**src/rtl/prbs_tx_gen_pkg.sv**
```systemverilog
// prbs_pack: shared PRBS constants, FSM encoding and LFSR advance helper
package prbs_pack;
    localparam int NPRBS = 32;

    typedef enum logic [1:0] {IDLE, LOAD, RUN} prbs_fsm_t;

    function automatic logic [NPRBS-1:0] prbs_advance(input logic [NPRBS-1:0] state,
                                                      input logic [NPRBS-1:0] eqn,
                                                      input int steps);
        logic [NPRBS-1:0] s;
        s = state;
        for (int i = 0; i < steps; i++) s = {s[NPRBS-2:0], ^(s & eqn)};
        return s;
    endfunction
endpackage

```
**src/rtl/prbs_tx_gen_unroll.sv**
```systemverilog
// prbs_word_unroll: combinational Nti-step Fibonacci LFSR unroll, bit 0 is the earliest step
module prbs_word_unroll
    import prbs_pack::*;
#(
    parameter int Nti   = 16,
    parameter int Nprbs = NPRBS
) (
    input  logic [Nprbs-1:0] state,
    input  logic [Nprbs-1:0] eqn,
    output logic [Nprbs-1:0] next_state,
    output logic [Nti-1:0]   word
);
    always_comb begin
        next_state = state;
        word       = '0;
        for (int i = 0; i < Nti; i++) begin
            word[i]    = ^(next_state & eqn);
            next_state = {next_state[Nprbs-2:0], word[i]};
        end
    end
endmodule

```
**src/rtl/prbs_tx_gen.sv**
```systemverilog
// prbs_tx_gen: parallel PRBS source with valid/ready output and periodic single-bit error injection
module prbs_tx_gen
    import prbs_pack::*;
#(
    parameter int Nti   = 16,
    parameter int Nprbs = NPRBS
) (
    input  logic                   clk,
    input  logic                   rst,
    input  logic                   en,
    input  logic [Nprbs-1:0]       prbs_eqn,
    input  logic [Nprbs-1:0]       prbs_seed,
    input  logic [31:0]            err_inj_period,
    input  logic [$clog2(Nti)-1:0] err_inj_lane,
    output logic [Nti-1:0]         data_out,
    output logic                   data_valid,
    input  logic                   data_ready,
    output logic [63:0]            words_sent,
    output logic [31:0]            errs_injected
);
    prbs_fsm_t fsm, fsm_next;
    logic [Nprbs-1:0] lfsr, lfsr_next;
    logic [Nti-1:0]   word, inj_mask;
    logic [31:0]      inj_cnt;
    logic             inj_hit, inj_flag;

    prbs_word_unroll #(.Nti(Nti), .Nprbs(Nprbs)) u_unroll (
        .state      (lfsr),
        .eqn        (prbs_eqn),
        .next_state (lfsr_next),
        .word       (word)
    );

    assign inj_hit  = (err_inj_period != 32'd0) && (inj_cnt == err_inj_period - 32'd1);
    assign inj_mask = inj_hit ? Nti'(1) << err_inj_lane : '0;

    always_comb begin
        fsm_next = (fsm == IDLE) ? (en ? LOAD : IDLE) :
                   (fsm == LOAD) ? RUN : (en ? RUN : IDLE);
    end

    always_ff @(posedge clk or posedge rst) begin
        if (rst) fsm <= IDLE;
        else     fsm <= fsm_next;
    end

    // inj_flag travels with data_out so the injected count follows acceptance, not generation
    always_ff @(posedge clk or posedge rst) begin
        if (rst) begin
            lfsr          <= '0;
            data_out      <= '0;
            data_valid    <= 1'b0;
            inj_flag      <= 1'b0;
            inj_cnt       <= '0;
            words_sent    <= '0;
            errs_injected <= '0;
        end else begin
            if (data_valid && data_ready) begin
                words_sent <= words_sent + 64'd1;
                if (inj_flag) errs_injected <= errs_injected + 32'd1;
            end
            case (fsm)
                IDLE: inj_cnt <= '0;
                LOAD: begin
                    lfsr    <= (prbs_seed == '0) ? Nprbs'(1) : prbs_seed;
                    inj_cnt <= '0;
                end
                RUN: begin
                    if (!en) begin
                        data_valid <= 1'b0;
                        data_out   <= '0;
                        inj_flag   <= 1'b0;
                    end else if (!data_valid || data_ready) begin
                        data_out   <= word ^ inj_mask;
                        inj_flag   <= inj_hit;
                        lfsr       <= lfsr_next;
                        data_valid <= 1'b1;
                        inj_cnt    <= inj_hit ? 32'd0 : inj_cnt + 32'd1;
                    end
                end
                default: ;
            endcase
        end
    end
endmodule

```
**config.mk**
```make
export PLATFORM = ihp-sg13g2
export DESIGN_NAME = prbs_tx_gen
export DESIGN_NICKNAME = d
export VERILOG_FILES = /design/src/rtl/prbs_tx_gen_pkg.sv /design/src/rtl/prbs_tx_gen_unroll.sv /design/src/rtl/prbs_tx_gen.sv
export SDC_FILE = /design/constraint.sdc
export NUM_CORES = 1
export LEC_CHECK = 0
export BUFFER_PORTS_ARGS = -buffer_cell sg13g2_buf_2
export CAP_MARGIN = 20
export CORE_ASPECT_RATIO = 1.75
export CORE_MARGIN = 25
export CORE_UTILIZATION = 55
export DETAILED_ROUTE_END_ITERATION = 8
export GPL_TIMING_DRIVEN = 1
export PLACE_DENSITY = 0.76
export SYNTH_ARGS = -nofsm -noshare
export SYNTH_HDL_FRONTEND = slang
export SYNTH_SLANG_ARGS = --single-unit
```
**constraint.sdc**
```tcl
create_clock -name clk -period 8.2 [get_ports clk]
set_input_delay 1.64 -clock clk [delete_from_list [all_inputs] [get_ports clk]]
set_output_delay 1.64 -clock clk [all_outputs]
set_load 0.02 [all_outputs]
```
## Word level (Yosys, flattened, before mapping)

Cells that the tools add are included.

| word-level totals | value |
|---|---|
| register bits after elaboration | 180 |
| input port bits | 104 |
| output and inout port bits | 113 |
| logic and storage cells | 85 |

| operators by class | value |
|---|---|
| add/subtract/negate cells | 4 |
| equality and inequality tests | 6 |
| shifts and indexed selects | 1 |
| muxes and demuxes | 19 |
| bitwise operators | 17 |
| reduce and logical (&&, ||, !) cells | 30 |

Operators by type and width:

| cell | number |
|---|---|
| $and 32x32->32 | 16 |
| $reduce_xor 32->1 | 16 |
| $mux 32 | 6 |
| $pmux 32 s2 | 2 |
| $add 32x1->32 const B | 2 |
| $add 64x1->64 const B | 1 |
| $mux 16 | 3 |
| $eq 32x32->1 | 1 |
| $logic_not 32->1 | 1 |
| $reduce_bool 32->1 | 1 |
| $sub 32x1->32 const B | 1 |
| $shl 1x4->16 const A | 1 |
| $xor 16x16->16 | 1 |
| $mux 2 | 3 |
| $reduce_and 3->1 | 2 |
| $mux 1 | 5 |
| $ne 2x2->1 const B | 2 |
| $reduce_and 2->1 | 2 |
| $reduce_bool 2->1 | 2 |
| $eq 2x1->1 const B | 1 |
| $eq 2x2->1 const B | 1 |
| $logic_and 1x1->1 | 2 |
| $logic_not 2->1 | 1 |
| $ne 2x1->1 const B | 1 |
| other kinds (3) | 3 |

## Depth between registers and ports, before layout

Gate-level depths: netlist of run 1.

| logic depth | value |
|---|---|
| depth in word-level cells | 35 |
| gate-level depth with buffers | 42 |
| gate-level depth less buffers | 32 |

## By module

A second synthesis of run 1 with hierarchy kept.

| second synthesis, totals | value |
|---|---|
| cell total of the unflattened synthesis | 2,424 |
| area total of the unflattened synthesis | 33,204.9 um^2 |

By module, submodules not included:

| module | instances | cells each | area an instance (um^2) | sequential area each (um^2) |
|---|---|---|---|---|
| prbs_tx_gen | 1 | 1,051 | 17,724.7 | 8,818.0 |
| prbs_word_unroll | 1 | 1,373 | 15,480.2 | 0.0 |

## Worst setup path before layout of run 1

No wires, ideal clock.

| timing | value |
|---|---|
| path type | input to register |
| from | input prbs_eqn[2] |
| to | register data_out[15] |
| library setup time | 0.120 ns |
| data arrival time | 6.149 ns |
| required time | 8.080 ns |
| path slack | 1.931 ns |
| stages on the path | 42 |
| path buffers | 10 |
| path through | buf_4 > nand2_1 > xnor2_1 > xnor2_1 > xnor2_1 > xnor2_1 > xor2_1 > buf_4 > nand2_2 > buf_4 > a21o_1 > buf_2 > and3_2 > buf_4 > nor2_1 > buf_4 > xnor2_1 > xnor2_1 > (+6 left out) > and3_1 > buf_2 > or2_1 > buf_4 > a22oi_1 > nand3_1 > xnor2_1 > or3_1 > buf_2 > and3_1 > nor4_2 > xnor2_1 > mux2_1 > xor2_1 > a22oi_1 > xnor2_1 > or3_1 > nand3_1 |

| between the ends | value |
|---|---|
| cells in the longest elaborated chain, start to end | 35 |

Ends and longest elaborated chain:

| what | RTL line | text |
|---|---|---|
| from (decl) | prbs_tx_gen.sv:11 | `input logic [Nprbs-1:0] prbs_eqn,` |
| $and 32x32->32 | prbs_tx_gen_unroll.sv:17 | `word[i] = ^(next_state & eqn);` |
| $reduce_xor 32->1 | prbs_tx_gen_unroll.sv:17 |  |
| $and 32x32->32 | prbs_tx_gen_unroll.sv:17 |  |
| $reduce_xor 32->1 | prbs_tx_gen_unroll.sv:17 |  |
| $and 32x32->32 | prbs_tx_gen_unroll.sv:17 |  |
| $reduce_xor 32->1 | prbs_tx_gen_unroll.sv:17 |  |
| $and 32x32->32 | prbs_tx_gen_unroll.sv:17 |  |
| $reduce_xor 32->1 | prbs_tx_gen_unroll.sv:17 |  |
| (+19 left out) | - |  |
| $reduce_xor 32->1 | prbs_tx_gen_unroll.sv:17 |  |
| $and 32x32->32 | prbs_tx_gen_unroll.sv:17 |  |
| $reduce_xor 32->1 | prbs_tx_gen_unroll.sv:17 |  |
| $and 32x32->32 (*) | prbs_tx_gen_unroll.sv:17 |  |
| $reduce_xor 32->1 (*) | prbs_tx_gen_unroll.sv:17 |  |
| $xor 16x16->16 (*) | prbs_tx_gen.sv:74 | `data_out <= word ^ inj_mask;` |
| $mux 16 (*) | prbs_tx_gen.sv:73 | `end else if (!data_valid \|\| data_ready) begin` |
| $mux 16 (*) | prbs_tx_gen.sv:69 | `if (!en) begin` |
| to (signal assigned) | prbs_tx_gen.sv:74 |  |
| to (decl) | prbs_tx_gen.sv:15 | `output logic [Nti-1:0] data_out,` |

Mark *: on every way between the ends. The rest lies on a longest branch, timed or not. The select of a mux whose other input is x is not followed.
A chain may end at the register's enable or synchronous reset.

## Worst setup path in the final report of run 1

| timing | value |
|---|---|
| from | input prbs_eqn[6] |
| to | register data_out[15] |

The elaborated chain is that of the path after synthesis.

==> results of run 1 <==
==> cells in the mapped netlist, drive strengths merged <==
cell	count
dfrbpq	180
nor3	31
o21ai	114
or2	23
and2	38
nor4	22
a21oi	109
xnor2	491
nand3	65
nand3b	4
nor2	151
a221oi	17
a21o	13
inv	51
xor2	156
or3	4
and3	21
buf	248
or4	4
nor2b	18
nand2	568
mux2	13
nand2b	14
a22oi	27
nand4	23
and4	4
==> layout make-up <==
class	count	area, um^2	area share, %
repair buffers	428	3500	9.93
clock inverters	12	65.3	0.185
inverters	51	278	0.788
multi-input cells	1930	20400	57.8
clock buffers	49	2220	6.31
flip-flops and latches	180	8820	25.0
==> worst register-to-register path: cells and delay by family, from the launching register on <==
kind	cells	stage delay (ns)
buffers and inverters	4	0.87
muxes	1	0.16
AOI/OAI and AO/OA	8	1.29
xor gates and xnor gates	12	2.32
and+or+nand+nor	11	1.57
DFF	1	0.27
==> flip-flops by register name, summed over array words and instances (netlist names) <==
name           cells
data_out          16
errs_injected     32
inj_flag           1
data_valid         1
inj_cnt           32
lfsr              32
fsm                2
words_sent        64
==> metrics by stage <==
step                std cells  hold WS, ns
detailed placement       2589        0.276
global placement         2589        0.273
global route             2650        0.299
floorplan                2409        0.281
CTS                      2650        0.282
finish                   2650        0.279
==> per-layer routing <==
| layer | global-route usage [%] | share of wire [%] | vias to the layer above |
|---|---|---|---|
| Metal1 | - | - | 8223 |
| Metal2 | 31.7 | 47 | 8014 |
| Metal3 | 16.8 | 39 | 1179 |
| Metal4 | 3.17 | 14 | 24 |
| Metal5 | 0 | 0.10 | - |
==> cells by family after synthesis <==
logic type,after synthesis,share of synthesized area [%]
AO/OA/AOI/OAI,280,8.52
XOR/XNOR,647,29.1
buffers and inverters,299,9.68
flip-flops,180,27.3
multiplexers,13,0.730
AND/OR/NAND/NOR,990,24.7
==> how the worst max path moves through the flow <==
stage               slack [ns]                  endpoint
floorplan                 1.93  data_out[15]$_DFFE_PP0P_
detailed placement        0.50  data_out[15]$_DFFE_PP0P_
global placement          0.76  data_out[15]$_DFFE_PP0P_
finish                    0.61  data_out[15]$_DFFE_PP0P_
global route              0.32  data_out[15]$_DFFE_PP0P_
CTS                       0.75  data_out[15]$_DFFE_PP0P_
==> qor.txt, run 1 <==
max-fanout violation count -> 1
initial core utilization -> 55.8%
Post-Syn Area -> 32300 um^2
Post-CTS Resized -> 0
share of cells above drive strength 1 -> 11.0%
Critical Path Stages -> 36
Rel. slew slack -> 81.7%
unrepaired setup endpoints after global routing -> false
Critical Path Start -> prbs_eqn[6]
WL per Instance -> 31.3 um
clock transition at the registers of the reported paths -> 0.02 ns
cts bufs inserted -> 49
fin crit share -> 92.5%
Crit. End Element -> flip-flop
CORE AREA -> 57900 um^2
Area after DPL -> 33000 um^2
diode count -> 0
gr ovfl total -> 0
Synth top area share -> 27.3%
Max-Cap Viols -> 0
Mapped Nets -> 2513
max-slew violations -> 0
worst skew pair latency -> 0.31 ns
Reg2Reg Capture Point -> data_out[15]$_DFFE_PP0P_
Tot GR Track Use -> 12.4%
CTS root buf -> buf_16
FF-to-FF setup slack -> 1.58 ns
Period minus WS final -> 7.59 ns
# Post-CTS Setup Buffers -> 0
cts hold-fix bufs -> 0
CP most frequent cell -> xnor2_1
Die H -> 371 um
post-synth cell types -> 37
CP top delay family -> XOR/XNOR gates
clock sink total -> 180
Fin Setup TNS -> 0 ns
Core Util, Final -> 60.9%
post-place setup slack -> 0.502 ns
clk_skew -> 0.0277 ns
clock buffer depth -> 3
first-pass GRT wire length -> 123 mm
worst hold endpoint -> data_out[7]$_DFFE_PP0P_
DRC -> 0
GPL Wtd Cong -> 0.591
Row Count -> 84
CP Launch Type -> primary input
Final WS setup -> 0.614 ns
First-pass DRT Iterations -> 5
Routed WL -> 83.0 mm
Metal4 wire length -> 11.8 mm
CP required -> 8.39 ns
DR WL Metal3 -> 32.2 mm
Worst Tran Pin Value -> 0.460 ns
fillers -> 3060
worst-path maximum fanout -> 8
die width -> 233 um
status -> complete, but fails checks
via/cell ratio -> 6.58
I/O pin count -> 217
Area Overhead vs Synth -> 9.09%
most frequent cells in the layout -> nand2_1, xnor2_1, buf_2, buf_1, dfrbpq_1
Seq cells post-synth -> 180
failing checks -> fanout limit
HPWL after DPL -> 67.0 mm
die area -> 86400 um^2
largest net degree at the start of global routing -> 17
syn avg cell area -> 13.4 um^2
number of global-route vias before repair -> 16400
Vias -> 17400
drt first-iter violations -> 1755
hold path depth -> 2
min-delay src -> data_out[7]$_DFFE_PP0P_
WL Metal2 -> 39.0 mm
IO buf count -> 216
synth top area cells -> dfrbpq_1, xnor2_1, nand2_1
Arr. time, crit path -> 7.77 ns
Hold WC Path Type -> flip-flop to flip-flop
CTS tree -> built
initial antenna violation count -> 0
layout net count -> 2744
crit-path max cell delay -> 0.38 ns
Worst R2R Path Depth -> 36
RR Startpoint -> lfsr[4]$_DFFE_PP0P_
most common cell after layout, fill and taps aside -> nand2_1
final setup fails -> 0
DRT antenna net count -> 0
Mapped Cells -> 2409
CTS H-tree depth -> 5
Synth area leader -> dfrbpq_1
final instance area -> 35200 um^2
Final Hold Fails -> 0
CP bufs+invs -> 4
Synth warnings -> 1
slowest cell on the critical path -> xnor2_1
Crit Path Class -> primary input to flip-flop
n_taps -> 0
sequential area share after synthesis -> 27.3%
Max Clock Freq -> 132 MHz
Power of run 1 is not shown: default switching activity piles up to over one toggle a cycle in this logic, so the estimate is an artifact.
==> inputs of run 2 (changes only) <==
--- a/config.mk
+++ b/config.mk
@@ -7,7 +7,6 @@
 export LEC_CHECK = 0
 export BUFFER_PORTS_ARGS = -buffer_cell sg13g2_buf_2
 export CAP_MARGIN = 20
-export CORE_ASPECT_RATIO = 1.75
 export CORE_MARGIN = 25
 export CORE_UTILIZATION = 55
 export DETAILED_ROUTE_END_ITERATION = 8
==> run 2 against run 1 <==
  * The flow still finishes with violations (fanout limit)
  * Register-to-register slack better by 0.29 ns
  * Final cell count about the same
  * Setup slack better by 0.25 ns
  * Sequential cell count unchanged
  * Global-route usage down 0.28 points
  * Die area down 1.1%
  * Critical path type unchanged
  * Critical endpoint unchanged
  * Largest cell class unchanged
==> qor.txt, run 2 (synthesis gave the netlist of run 1 again) <==
initial core utilization -> 56.1%
clock sink total -> 180
fin crit share -> 89.5%
slowest cell on the critical path -> xor2_1
Arr. time, crit path -> 7.59 ns
layout net count -> 2746
max-fanout violation count -> 1
Routed WL -> 80.4 mm
area occupied by multi-input gates -> 20400 um^2
clock buffer depth -> 3
final setup fails -> 0
die area -> 85500 um^2
share of cells above drive strength 1 -> 11.0%
DRT antenna net count -> 0
most common cell after layout, fill and taps aside -> nand2_1
Period minus WS final -> 7.34 ns
CP Launch Type -> primary input
Crit. End Element -> flip-flop
unrepaired setup endpoints after global routing -> false
# Post-CTS Setup Buffers -> 0
CTS root buf -> buf_8
CTS tree -> built
clk_skew -> 0.00683 ns
Worst Tran Pin Value -> 0.432 ns
I/O pin count -> 217
worst skew pair latency -> 0.38 ns
gr ovfl total -> 0
CTS H-tree depth -> 5
Max-Cap Viols -> 0
GPL Wtd Cong -> 0.605
Final WS setup -> 0.859 ns
Storage cell area -> 8820 um^2
die width -> 292 um
CORE AREA -> 57600 um^2
clock transition at the registers of the reported paths -> 0.03 ns
max-slew violations -> 0
max reg flops -> 64
HPWL after DPL -> 65.0 mm
Vias -> 16900
Rel. slew slack -> 82.8%
CP most frequent cell -> xor2_1
status -> complete, but fails checks
post-place setup slack -> 0.669 ns
IO buf count -> 216
Post-CTS Resized -> 0
CP required -> 8.45 ns
failing checks -> fanout limit
n_taps -> 0
WL per Instance -> 30.3 um
Final Hold Fails -> 0
worst-path maximum fanout -> 8
Area Overhead vs Synth -> 6.91%
Row Count -> 63
initial antenna violation count -> 0
largest net degree at the start of global routing -> 17
most frequent cells in the layout -> nand2_1, xnor2_1, buf_2, buf_1, dfrbpq_1
number of global-route vias before repair -> 16400
drt first-iter violations -> 1286
crit-path max cell delay -> 0.40 ns
fillers -> 3140
Die H -> 292 um
Hold WC Path Type -> flip-flop to flip-flop
Crit Path Class -> primary input to flip-flop
via/cell ratio -> 6.36
DRC -> 0
Max Clock Freq -> 136 MHz
cts hold-fix bufs -> 0
First-pass DRT Iterations -> 5
first-pass GRT wire length -> 120 mm
Core Util, Final -> 60.0%
Largest Register -> words_sent
Tot GR Track Use -> 12.2%
Fin Setup TNS -> 0 ns
diode count -> 0
cts bufs inserted -> 49
run 2: cell type report:
type,count,share of cell area [%]
repair buffers,430,10.2
inverters,51,0.804
flip-flops and latches,180,25.5
clock buffers,49,4.35
clock inverters,12,0.189
multi-input cells,1930,59.0
run 2: path summary, 6_finish.rpt:
kind                                               start                             to  slack (ns)  cells past startpoint
worst max-delay path                        prbs_eqn[19]       data_out[15]$_DFFE_PP0P_        0.86                     37
worst min-delay path            data_out[11]$_DFFE_PP0P_       data_out[11]$_DFFE_PP0P_        0.28                      2
worst max register to register      lfsr[22]$_DFFE_PP0P_       data_out[15]$_DFFE_PP0P_        1.87                     36
worst min register to register  data_out[11]$_DFFE_PP0P_       data_out[11]$_DFFE_PP0P_        0.28                      2
max in group asynchronous                            rst  errs_injected[15]$_DFFE_PP0P_        5.39                      7
min in group asynchronous                            rst       data_out[13]$_DFFE_PP0P_        1.63                      2
run 2: critical path: cells and delay by family:
kind                   cells  cell delay [ns]
XOR/XNOR                  13             2.54
AO/OA/AOI/OAI              7             0.85
buffers and inverters      6             1.11
multiplexers               2             0.36
AND/OR/NAND/NOR            9             1.08
run 2: per-stage QoR:
| stage | cells | hold slack (ns) | area, um^2 |
|---|---|---|---|
| floorplan | 2409 | 0.281 | 32300 |
| global placement | 2591 | 0.272 | 33000 |
| finish | 2652 | 0.283 | 34500 |
| CTS | 2652 | 0.287 | 34500 |
| detailed placement | 2591 | 0.279 | 33000 |
| global route | 2652 | 0.302 | 34500 |
run 2: routing by layer:
metal   global-route usage (%)  up-vias  wire length, um
Metal1                       -     8235                -
Metal2                    29.7     7727            37200
Metal3                    19.0      893            35800
Metal4                    1.19       17             7320
Metal5                       0        -               46
Power of run 2 is left out for the same reason.
==> inputs of run 3 (changes only) <==
--- a/config.mk
+++ b/config.mk
@@ -11,7 +11,7 @@
 export CORE_UTILIZATION = 55
 export DETAILED_ROUTE_END_ITERATION = 8
 export GPL_TIMING_DRIVEN = 1
-export PLACE_DENSITY = 0.76
+export PLACE_DENSITY = 0.79
 export SYNTH_ARGS = -nofsm -noshare
 export SYNTH_HDL_FRONTEND = slang
 export SYNTH_SLANG_ARGS = --single-unit
==> constraint.sdc (replaced) <==
create_clock -name clk -period 5.95 [get_ports clk]
set_input_delay 1.19 -clock clk [delete_from_list [all_inputs] [get_ports clk]]
set_output_delay 1.19 -clock clk [all_outputs]
set_load 0.02 [all_outputs]
==> run 3 against run 2 <==
  * The run still ends with fanout limit unresolved
  * Die area is the same
  * Register-to-register slack lost 1.3 ns
  * Clock skew grew 0.013 ns
  * Worst hold slack lost 0.00071 ns
  * Count of clock-buffer cells in the layout is the same
  * Sequential share of layout area shrank 0.96 points
  * Global-route usage is essentially flat
  * Non-clock buffer count grew 130
  * Final cell count grew 4.9%
  * Critical path depth grew 1
  * Final area grew 3.9%
  * First-iteration DRC count grew 11%
==> qor.txt, run 3 (synthesis gave the netlist of run 1 again) <==
status -> complete, but fails checks
failing checks -> fanout limit
First-pass DRT Iterations -> 8
number of global-route vias before repair -> 16600
drt first-iter violations -> 1427
CP Launch Type -> primary input
initial antenna violation count -> 0
CP bufs+invs -> 8
fin crit share -> 97.6%
Worst Tran Pin Value -> 0.351 ns
layout net count -> 2876
worst skew pair latency -> 0.38 ns
Metal4 wire length -> 6.65 mm
Rel. slew slack -> 86.0%
Tot GR Track Use -> 12.2%
share of cells above drive strength 1 -> 12.7%
Final Hold Fails -> 0
first-pass GRT wire length -> 121 mm
Row Count -> 63
Fin Setup TNS -> 0 ns
clock transition at the registers of the reported paths -> 0.03 ns
Largest Register -> words_sent
DRT antenna net count -> 0
WL per Instance -> 29.4 um
crit-path max cell delay -> 0.20 ns
CP top delay family -> XOR/XNOR gates
clk_skew -> 0.0196 ns
unrepaired setup endpoints after global routing -> true
die area -> 85500 um^2
HPWL after DPL -> 64.2 mm
clock sink total -> 180
CTS H-tree depth -> 5
largest net degree at the start of global routing -> 17
CTS tree -> built
DRC -> 0
CTS root buf -> buf_8
fin cells -> 2782
Crit Path Class -> primary input to flip-flop
slowest cell on the critical path -> xnor2_1
n_taps -> 0
DP Cell Count -> 2684
Routed WL -> 81.8 mm
Hold WS -> 0.282 ns
max-slew violations -> 0
CP required -> 6.19 ns
Area Overhead vs Synth -> 11.1%
gr ovfl total -> 0
WL Metal2 -> 38.7 mm
Max-Cap Viols -> 0
IO buf count -> 216
most common cell after layout, fill and taps aside -> nand2_1
max-fanout violation count -> 1
Hold WC Path Type -> flip-flop to flip-flop
worst-path maximum fanout -> 8
CP most frequent cell -> xnor2_1
Area after DPL -> 33700 um^2
Top Layer Used -> Metal5
max reg flops -> 64
most frequent cells in the layout -> nand2_1, xnor2_1, buf_1, buf_2, dfrbpq_1
GPL Wtd Cong -> 0.580
cts bufs inserted -> 49
Crit. End Element -> flip-flop
final instance area -> 35900 um^2
CORE AREA -> 57600 um^2
diode count -> 0
initial core utilization -> 56.1%
final setup fails -> 0
clock buffer depth -> 3
Die H -> 292 um
Vias -> 17400
die width -> 292 um
via/cell ratio -> 6.27
DR WL Metal3 -> 36.3 mm
Max Clock Freq -> 172 MHz
I/O pin count -> 217
Period minus WS final -> 5.81 ns
Arr. time, crit path -> 6.05 ns
-- run 3: cell count changes in the layout (fill, tap and decap cells not counted), sizes merged --
cell,before,now
buf,479,609
-- run 3: metrics by stage --
step | worst slack [ns] | utilization, %
6_report | 0.143 | 62.3
5_1_grt | -0.150 | 62.3
4_1_cts | 0.212 | 61.3
3_5_place_dp | -0.165 | 58.5
3_3_place_gp | 0.00958 | 58.5
2_1_floorplan | 0.131 | -
-- run 3: final timing paths --
check	from	to	slack (ns)	depth (start not counted)
worst max-delay path	prbs_eqn[3]	lfsr[0]$_DFFE_PP0P_	0.14	38
worst min-delay path	errs_injected[31]$_DFFE_PP0P_	errs_injected[31]$_DFFE_PP0P_	0.28	1
worst max register to register	lfsr[24]$_DFFE_PP0P_	lfsr[0]$_DFFE_PP0P_	0.62	38
min in group asynchronous	rst	words_sent[22]$_DFFE_PP0P_	1.18	2
worst min register to register	errs_injected[31]$_DFFE_PP0P_	errs_injected[31]$_DFFE_PP0P_	0.28	1
max in group asynchronous	rst	lfsr[18]$_DFFE_PP0P_	3.51	7
-- run 3: timing repair --
item / CTS / global route
endpoints found under the setup margin: 0 / 13
gates resized for setup: 0 / 52
hold buffers: 0 / 0
setup buffers: 0 / 38
-- run 3: area by class of cell --
cell class / instances / area (um^2)
Multi-Input combinational cell: 1930 / 20400
Clock inverter: 12 / 65.3
Timing Repair Buffer: 560 / 4780
Sequential cell: 180 / 8820
Clock buffer: 49 / 1500
Inverter: 51 / 278
Fill cell: 2993 / 21700
-- run 3: per-layer routing --
layer   up-vias  track usage (%)
Metal1     8477                -
Metal5        -                0
Metal4       17             1.02
Metal2     7990             29.4
Metal3      956             19.3
Power of run 3 is left out for the same reason.
